===== src/rtl/dt_thermo_walker.sv =====
// -----------------------------------------------------------------------------
// dt_thermo_walker
//
// Programmable sequential decision-tree classifier. A node table held in a
// register array is walked one node per clock starting at address 0. Internal
// nodes select a feature bit and branch to child (bit = 0) or child+1 (bit = 1).
// Leaf nodes end the walk with a thermometer code of k ones. A walk that visits
// MAX_STEPS internal nodes without reaching a leaf ends as a timeout
// (out_err = 1, out_therm = 0). Only one sample is in flight at a time.
//
// Ports
//   clk        : clock, rising edge
//   rst_n      : asynchronous active-low reset
//   cfg_we     : node-table write strobe (ignored while cfg_busy)
//   cfg_addr   : node-table write address
//   cfg_wdata  : node word {is_leaf, field[IDX_W-1:0], child[ADDR_W-1:0]}
//   cfg_busy   : high while a walk or an unconsumed result is pending
//   in_valid   : sample valid
//   in_ready   : block can accept a sample (IDLE only)
//   in_feat    : binary feature vector
//   out_valid  : result valid
//   out_ready  : consumer accepts the result
//   out_therm  : thermometer-coded result
//   out_err    : result is a timeout
// -----------------------------------------------------------------------------
module dt_thermo_walker #(
  parameter int FEAT_W    = 13,
  parameter int OUT_W     = 13,
  parameter int ADDR_W    = 8,
  parameter int MAX_STEPS = 16,
  parameter int IDX_W     = 4
) (
  input  logic                    clk,
  input  logic                    rst_n,
  input  logic                    cfg_we,
  input  logic [ADDR_W-1:0]       cfg_addr,
  input  logic [IDX_W+ADDR_W:0]   cfg_wdata,
  output logic                    cfg_busy,
  input  logic                    in_valid,
  output logic                    in_ready,
  input  logic [FEAT_W-1:0]       in_feat,
  output logic                    out_valid,
  input  logic                    out_ready,
  output logic [OUT_W-1:0]        out_therm,
  output logic                    out_err
);

  localparam int NODE_W = 1 + IDX_W + ADDR_W;
  localparam int DEPTH  = 2 ** ADDR_W;
  // Steps counter must be able to hold MAX_STEPS itself.
  localparam int STEP_W = $clog2(MAX_STEPS + 1);
  localparam logic [STEP_W-1:0] LAST_STEP = STEP_W'(MAX_STEPS - 1);

  typedef enum logic [1:0] {
    S_IDLE = 2'd0,
    S_WALK = 2'd1,
    S_DONE = 2'd2
  } state_t;

  state_t              state;
  state_t              state_nxt;

  logic [NODE_W-1:0]   node_mem [DEPTH];
  logic [ADDR_W-1:0]   cur;
  logic [STEP_W-1:0]   steps;
  logic [FEAT_W-1:0]   feat_q;

  logic [NODE_W-1:0]   node;
  logic                node_leaf;
  logic [IDX_W-1:0]    node_field;
  logic [ADDR_W-1:0]   node_child;
  logic                branch_bit;

  logic                accept;
  logic                leaf_hit;
  logic                timeout;

  // ---------------------------------------------------------------------------
  // Feature select: indices beyond the feature vector read as 0.
  // ---------------------------------------------------------------------------
  function automatic logic feat_bit(input logic [FEAT_W-1:0] v,
                                    input logic [IDX_W-1:0]  f);
    logic b;
    b = 1'b0;
    for (int i = 0; i < FEAT_W; i++) begin
      if (int'(f) == i) b = v[i];
    end
    return b;
  endfunction

  // ---------------------------------------------------------------------------
  // Thermometer code with k low bits set; k beyond OUT_W saturates to all ones.
  // ---------------------------------------------------------------------------
  function automatic logic [OUT_W-1:0] therm_code(input logic [IDX_W-1:0] k);
    logic [OUT_W-1:0] t;
    t = '0;
    for (int i = 0; i < OUT_W; i++) begin
      t[i] = (i < int'(k));
    end
    return t;
  endfunction

  // Current node decode (combinational table read).
  assign node       = node_mem[cur];
  assign node_leaf  = node[NODE_W-1];
  assign node_field = node[ADDR_W +: IDX_W];
  assign node_child = node[ADDR_W-1:0];
  assign branch_bit = feat_bit(feat_q, node_field);

  assign accept   = (state == S_IDLE) && in_valid;
  assign leaf_hit = (state == S_WALK) && node_leaf;
  // The node being inspected is the last one allowed; if it is internal too,
  // the walk gives up.
  assign timeout  = (state == S_WALK) && !node_leaf && (steps == LAST_STEP);

  assign in_ready  = (state == S_IDLE);
  assign out_valid = (state == S_DONE);
  assign cfg_busy  = (state != S_IDLE);

  // ---------------------------------------------------------------------------
  // FSM state register
  // ---------------------------------------------------------------------------
  always_ff @(posedge clk or negedge rst_n) begin
    if (!rst_n) state <= S_IDLE;
    else        state <= state_nxt;
  end

  always_comb begin
    state_nxt = state;
    case (state)
      S_IDLE: if (accept)             state_nxt = S_WALK;
      S_WALK: if (leaf_hit || timeout) state_nxt = S_DONE;
      S_DONE: if (out_ready)          state_nxt = S_IDLE;
      default:                        state_nxt = S_IDLE;
    endcase
  end

  // ---------------------------------------------------------------------------
  // Node table: writes only land while idle, so a walk always sees a frozen
  // tree. A write coincident with an accept lands before the first node read.
  // ---------------------------------------------------------------------------
  always_ff @(posedge clk) begin
    if (cfg_we && (state == S_IDLE)) node_mem[cfg_addr] <= cfg_wdata;
  end

  // ---------------------------------------------------------------------------
  // Sample latch (data only, no reset)
  // ---------------------------------------------------------------------------
  always_ff @(posedge clk) begin
    if (accept) feat_q <= in_feat;
  end

  // ---------------------------------------------------------------------------
  // Walk pointer, step count and result registers
  // ---------------------------------------------------------------------------
  always_ff @(posedge clk or negedge rst_n) begin
    if (!rst_n) begin
      cur       <= '0;
      steps     <= '0;
      out_therm <= '0;
      out_err   <= 1'b0;
    end else begin
      if (accept) begin
        cur   <= '0;
        steps <= '0;
      end else if ((state == S_WALK) && !node_leaf) begin
        // Address arithmetic wraps modulo the table size.
        cur   <= node_child + ADDR_W'(branch_bit);
        steps <= steps + STEP_W'(1);
      end

      if (leaf_hit) begin
        out_therm <= therm_code(node_field);
        out_err   <= 1'b0;
      end else if (timeout) begin
        out_therm <= '0;
        out_err   <= 1'b1;
      end
    end
  end

endmodule

===== config.mk =====
export PLATFORM = asap7
export DESIGN_NAME = dt_thermo_walker
export DESIGN_NICKNAME = d
export VERILOG_FILES = /design/src/rtl/dt_thermo_walker.sv
export SDC_FILE = /design/constraint.sdc
export NUM_CORES = 2
export LEC_CHECK = 0
export ABC_AREA = 1
export BUFFER_PORTS_ARGS = -buffer_cell BUFx2_ASAP7_75t_R
export CAP_MARGIN = 20
export CORE_AREA = 1.2 1.2 90.3 90.5
export CORNER = TC
export DETAILED_ROUTE_END_ITERATION = 12
export DIE_AREA = 0 0 91.5 91.7
export SYNTH_ARGS = -nofsm -noshare
export SYNTH_HDL_FRONTEND = slang
export SYNTH_SLANG_ARGS = --single-unit

===== constraint.sdc =====
# times in ps, capacitances in fF
create_clock -name clk -period 679 [get_ports clk]
set_input_delay 169.75 -clock clk [delete_from_list [all_inputs] [get_ports clk]]
set_output_delay 169.75 -clock clk [all_outputs]
set_load 0.5 [all_outputs]

Word level (Yosys, flattened, before mapping)
Memory sizes are Yosys's and may differ from the RTL's.
Index checks and enable logic that the tools add are counted.
- word-level logic and storage cells: 80
- memories: 1
- output and inout bits: 17
- flip-flop bits (word level): 42
- RAM bits: 3328
- eq/ne operators: 18
- multiplexer cells: 27
- magnitude comparators: 13
- reduce and logical (&&, ||, !) cells: 13
- add/sub/neg operators: 2
- memories (name ; words ; bits a word ; read ports ; clocked after memory_dff ; write ports ; RTL line ; source):
    node_mem ; 256 ; 13 ; 1 ; 0 ; 1 ; 63 ; logic [NODE_W-1:0] node_mem [DEPTH];
- operators by type and width (cell ; count):
    == test 4 bit (second input constant) ; 8
    two-way mux 13 bit ; 2
    less-than comparator 4 bit (first input constant) ; 5
    two-way mux 1 bit ; 17
    less-than comparator 3 x 4 -> 1 bit (first input constant) ; 4
    two-way mux 8 bit ; 2
    == test 4 x 3 -> 1 bit (second input constant) ; 3
    two-way mux 5 bit ; 2
    adder 8 x 1 -> 8 bit ; 1
    less-than comparator 1 x 4 -> 1 bit (first input constant) ; 2
    less-than comparator 2 x 4 -> 1 bit (first input constant) ; 2
    two-way mux 2 bit ; 3
    inequality test 2 x 1 -> 1 bit (second input constant) ; 3
    one-hot mux 2 bit (3 select lines) ; 1
    nonzero test 2 bit ; 3
    adder 5 x 1 -> 5 bit (second input constant) ; 1
    == test 5 x 4 -> 1 bit (second input constant) ; 1
    logical AND 1 bit ; 5
    == test 4 x 2 -> 1 bit (second input constant) ; 1
    logical NOT 4 bit ; 1
    AND reduction 3 bit ; 1
    == test 2 x 1 -> 1 bit (second input constant) ; 1
    == test 2 bit (second input constant) ; 1
    logical NOT 2 bit ; 1
    2 further kinds ; 2

Depth between registers and ports, before layout
An unclocked memory read counts as a cell.
- depth in word-level cells: 18
- gate-level depth with buffers: 23
- depth with buffers taken out: 22

Least setup slack after synthesis
OpenSTA, ideal clock, no wires.
- kind: register -> register
- start point: register cur[1]
- end point: register cur[3]
- path buffers: 2
- arrival time: 494.6 ps
- path slack: 160.1 ps
- stages on the path, launching flop included: 21
- data required time: 654.7 ps
- period minus slack after synthesis: 518.9 ps
- cell sequence: DFFASRHQNx1 -> INVx3 -> BUFx3 -> BUFx2 -> AOI21x1 -> AOI22x1 -> OAI21x1 -> OAI21x1 -> OAI21x1 -> OAI21x1 -> OAI21x1 -> OAI21x1 -> INVx3 -> NAND2x2 -> NOR2x1 -> AOI21x1 -> NAND2x1 -> OAI21x1 -> NOR2x2 -> AO21x1 -> OAI21x1
- word-level cells in the longest chain between the ends: 18
- elaborated cells between the ends (all ways): 33
- those cells by class: add/sub (1); eq/ne (12); mux (15); reduce/logical (4); memory (1)
- ends and longest elaborated chain (element ; RTL line ; source):
    from (decl) ; 64 ; logic [ADDR_W-1:0] cur;
    from (signal assigned) ; 168 ; cur <= node_child + ADDR_W'(branch_bit);
    memory (256 x 13 bit) (*) ; - ;
    logical NOT 4 bit ; 86 ; if (int'(f) == i) b = v[i];
    two-way mux 1 bit (13 in a row) ; 86 ;
    adder 8 x 1 -> 8 bit ; 168 ;
    two-way mux 8 bit ; 166 ; end else if ((state == S_WALK) && !node_leaf) begin
    two-way mux 8 bit ; 163 ; if (accept) begin
Mark *: on every way between the ends. The rest lies on a longest branch, timed or not. The select of a mux whose other input is x is not followed.
A chain may end at the register's enable or synchronous reset.

Final worst setup path
- start point: register cur[0]
- end point: register cur[4]
The elaborated chain is that of the path after synthesis.

==> flow_summary.toml <==
[layout]
finalNetCount = 18910
layout-drive-gt1-share_pct = 20.72
antenna_cells = 0
areaGrowthSynthToFinish_pct = 4.881
final_util_pct = 31.39

[hold_path]
hp-class = "in2async"

[sta]
hold_viol_final = 0
hold_slack_ps = 45.22
timing.fmax_ghz = 1.480
drv_slew = 0
setup_viol = 0
tns_ps = 0
skew_ps = 13.96
fin_crit_sh_pct = 99.53
worst_pin_slew_ps = 284.4
grt_setup_unrepaired = "true"
period_minus_slack_ps = 675.8
relSlewSlack_pct = 11.13

[critical_path]
crit_type = "reg2reg"
worstPathCellList = "BUFx6f > BUFx6f > BUFx3 > BUFx10 > NAND2x1 > AND3x1 > NOR2x1 > OAI21x1 > AOI21x1 > AOI21x1 > AOI21x1 > NAND2x1 > NAND2x1 > NAND2x1 > NOR2x1 > AOI21x1 > NAND2x1 > OAI21x1 > INVx2 > NAND2x1 > NAND2x1 > OAI21x1"
startpoint_type = "flop"
cpPeakStageDelay_ps = 60
r2r_slack_ps = 3
endpoint_kind = "flop"
cp_num_buf_inv = 5
reg2reg_depth = 22
slowest_stage = "DFFASRHQNx1"
cp_top_family = "simple AND/OR/NAND/NOR gates"
path_max_fanout = 59
rr_startpoint = "cur[0]$_DFFE_PN0P_"
critPathMostFrequentCell = "NAND2x1"
cp.required_ps = 797
arrival_ps = 793
timing.rr.end = "cur[4]$_DFFE_PN0P_"

[placed_design]
port_buffers = 55
place_hpwl_mm = 41.20
place_congestion = 0.5862

[drt]
post_drt_via_cell_ratio = 8.339
route.antenna.remaining_nets = 0
drc = 0
wl_m3_mm = 30.89
via_count = 168400
drt_first_pass_iters = 6
wl_m2_mm = 26.81
wl_per_cell_um = 3.252
drt_iter0_markers = 3305
drt-total-wl_mm = 65.65
wl_m4_mm = 6.726

[global_route]
grt_max_degree = 79
grt_pass1_vias = 139100
track_usage_pct = 8.990
grt_pass1_wl_mm = 92.15
overflow = 0

[logic_synthesis]
syn_area_mm2 = 0.002375
synthCells = 19430
yosys_warnings = 1
postSynthAreaPerCell_um2 = 0.1222
ys_ff_latch = 3370
seq_area_frac_synth_pct = 41.49
synth_cell_types = 37

[clocking]
cts_buffer_depth = 4
htree_levels = 4
cts_tree = "done"
root_buffer = "BUFx24"
clk_latency_ps = 146
cts-buffers-inserted = 188
clock_sinks = 3370
clk_pin_slew_ps = 18

[pwr]
ir_drop_mv = 3.608
p_leak_nw = 2488
power_density_mw_per_mm2 = 7779

[floorplan]
dieArea_mm2 = 0.008391
die_width_um = 91.50
coreArea_mm2 = 0.007934
initial_utilization_pct = 29.93
ioPinCount = 56
fp.dieH_um = 91.70
num_rows = 330

[run_status]
outcome = "finished, final reports clean"

[run]
maxCapViolCount = 0
-- area by class of cell --
class / count / area (µm²)
timing repair buffer: 894 / 97.42
multi-input combinational: 12630 / 1187
tie: 29 / 1.268
inverter: 1767 / 78.38
clock buffer: 312 / 101.4
sequential: 3370 / 985.2
clock inverter: 33 / 6.342
tap: 1158 / 33.77
fill: 35170 / 5443
-- logic make-up after synthesis --
group / Yosys count / share of synthesized area (%)
AND/OR/NAND/NOR: 5125 / 19.01
buffers and inverters: 3431 / 8.536
other: 1 / 0.001842
AO/OA/AOI/OAI: 7500 / 30.96
flip-flops: 3370 / 41.49
-- power breakdown --
part	leakage, nW	total [mW]	switching [mW]	internal [mW]
clock	167	5.56	2.22	3.33
combinational	1590	7.15	4.11	3.04
sequential	727	6.67	0.201	6.47
-- through the flow --
step	worst slack [ps]	instance area, µm²	power (mW)	instances
floorplan	160.1	2376	12.58	19460
global placement	9.618	2381	13.94	19830
detailed placement	9.897	2381	13.94	19830
CTS	3.407	2488	19.34	20180
global route	-1.286	2491	19.81	20190
finish	3.178	2491	19.37	20190
-- cells in the final DEF, fill, tap and decap left out, types with 4 or more instances in the layout --
cell / synthesis / layout
NAND2x1: 2443 / 2442
NAND3x1: 31 / 31
AOI211x1: 73 / 73
NOR3x1: 8 / 8
INVx6: 0 / 4
AO21x1: 3862 / 3862
BUFx4: 5 / 6
INVx3: 2 / 17
OA211x2: 92 / 92
BUFx3: 127 / 563
INVx4: 0 / 15
OA21x2: 2390 / 2390
AOI21x1: 509 / 509
BUFx6f: 9 / 241
BUFx10: 0 / 66
BUFx24: 0 / 202
DFFASRHQNx1: 29 / 29
AOI22x1: 6 / 6
TIEHIx1: 1 / 29
DFFHQNx1: 3341 / 3341
INVx1: 1762 / 1745
OR3x1: 87 / 87
AOI221x1: 23 / 23
OAI21x1: 487 / 487
OA22x2: 6 / 6
CKINVDCx12: 0 / 4
AO221x1: 4 / 4
AND2x2: 181 / 181
AND3x1: 103 / 103
OR2x2: 7 / 7
BUFx2: 1499 / 72
OAI22x1: 38 / 38
BUFx4f: 11 / 52
AO32x1: 7 / 7
NOR2x1: 2260 / 2260
INVx8: 0 / 6
-- registers in the layout, summed over array words and instances, names as in the netlist --
signal,cells
steps,5
cur,8
out_err,1
feat_q,13
node_mem,3328
out_therm,13
state,2
-- worst max-delay path by stage --
stage                             startpoint            endpoint  slack [ps]  cells past startpoint
after floorplan           cur[1]$_DFFE_PN0P_  cur[3]$_DFFE_PN0P_         160                     20
after global placement    cur[0]$_DFFE_PN0P_  cur[4]$_DFFE_PN0P_          10                     22
after detailed placement  cur[1]$_DFFE_PN0P_  cur[5]$_DFFE_PN0P_          10                     21
after CTS                 cur[0]$_DFFE_PN0P_  cur[4]$_DFFE_PN0P_           3                     21
after global routing      cur[0]$_DFFE_PN0P_  cur[4]$_DFFE_PN0P_          -1                     22
final                     cur[0]$_DFFE_PN0P_  cur[4]$_DFFE_PN0P_           3                     22
-- synth_stat cells --
master | number | area share, %
AND2x2 | 181 | 0.67
AND2x4 | 1 | 0.0061
AND3x1 | 103 | 0.38
AO21x1 | 3862 | 14
AO221x1 | 4 | 0.025
AO22x1 | 3 | 0.017
AO32x1 | 7 | 0.034
AOI211x1 | 73 | 0.54
AOI21x1 | 509 | 2.5
AOI221x1 | 23 | 0.20
AOI22x1 | 6 | 0.037
BUFx12f | 2 | 0.022
BUFx2 | 1499 | 4.6
BUFx3 | 127 | 0.47
BUFx4 | 5 | 0.021
BUFx4f | 11 | 0.054
BUFx5 | 11 | 0.054
BUFx6f | 9 | 0.055
DFFASRHQNx1 | 29 | 0.46
DFFHQNx1 | 3341 | 41
INVx1 | 1762 | 3.2
INVx2 | 3 | 0.0074
INVx3 | 2 | 0.0061
NAND2x1 | 2443 | 9.0
NAND2x2 | 2 | 0.012
NAND3x1 | 31 | 0.21
NOR2x1 | 2260 | 8.3
NOR2x2 | 2 | 0.012
NOR3x1 | 8 | 0.054
OA211x2 | 92 | 0.45
OA21x2 | 2390 | 10
OA22x2 | 6 | 0.037
OAI21x1 | 487 | 2.4
OAI22x1 | 38 | 0.23
OR2x2 | 7 | 0.026
OR3x1 | 87 | 0.32
TIEHIx1 | 1 | 0.0018
-- routing by layer --
layer	vias to the layer above	share of wire (%)	global-route usage [%]
M3	9321	47	17.95
M4	574	10	1.972
M1	61880	-	-
M7	-	0	0
M6	0	0	0
M5	0	1.9	1.148
M2	96580	41	22.55
-- timing repair --
action | 4_1_cts | 5_1_grt
gates resized for setup | 0 | 1
endpoints found under the setup margin | 0 | 8
setup buffers | 0 | 5
hold buffers | 0 | 0
No activity file was read; power rests on OpenSTA's default activity.
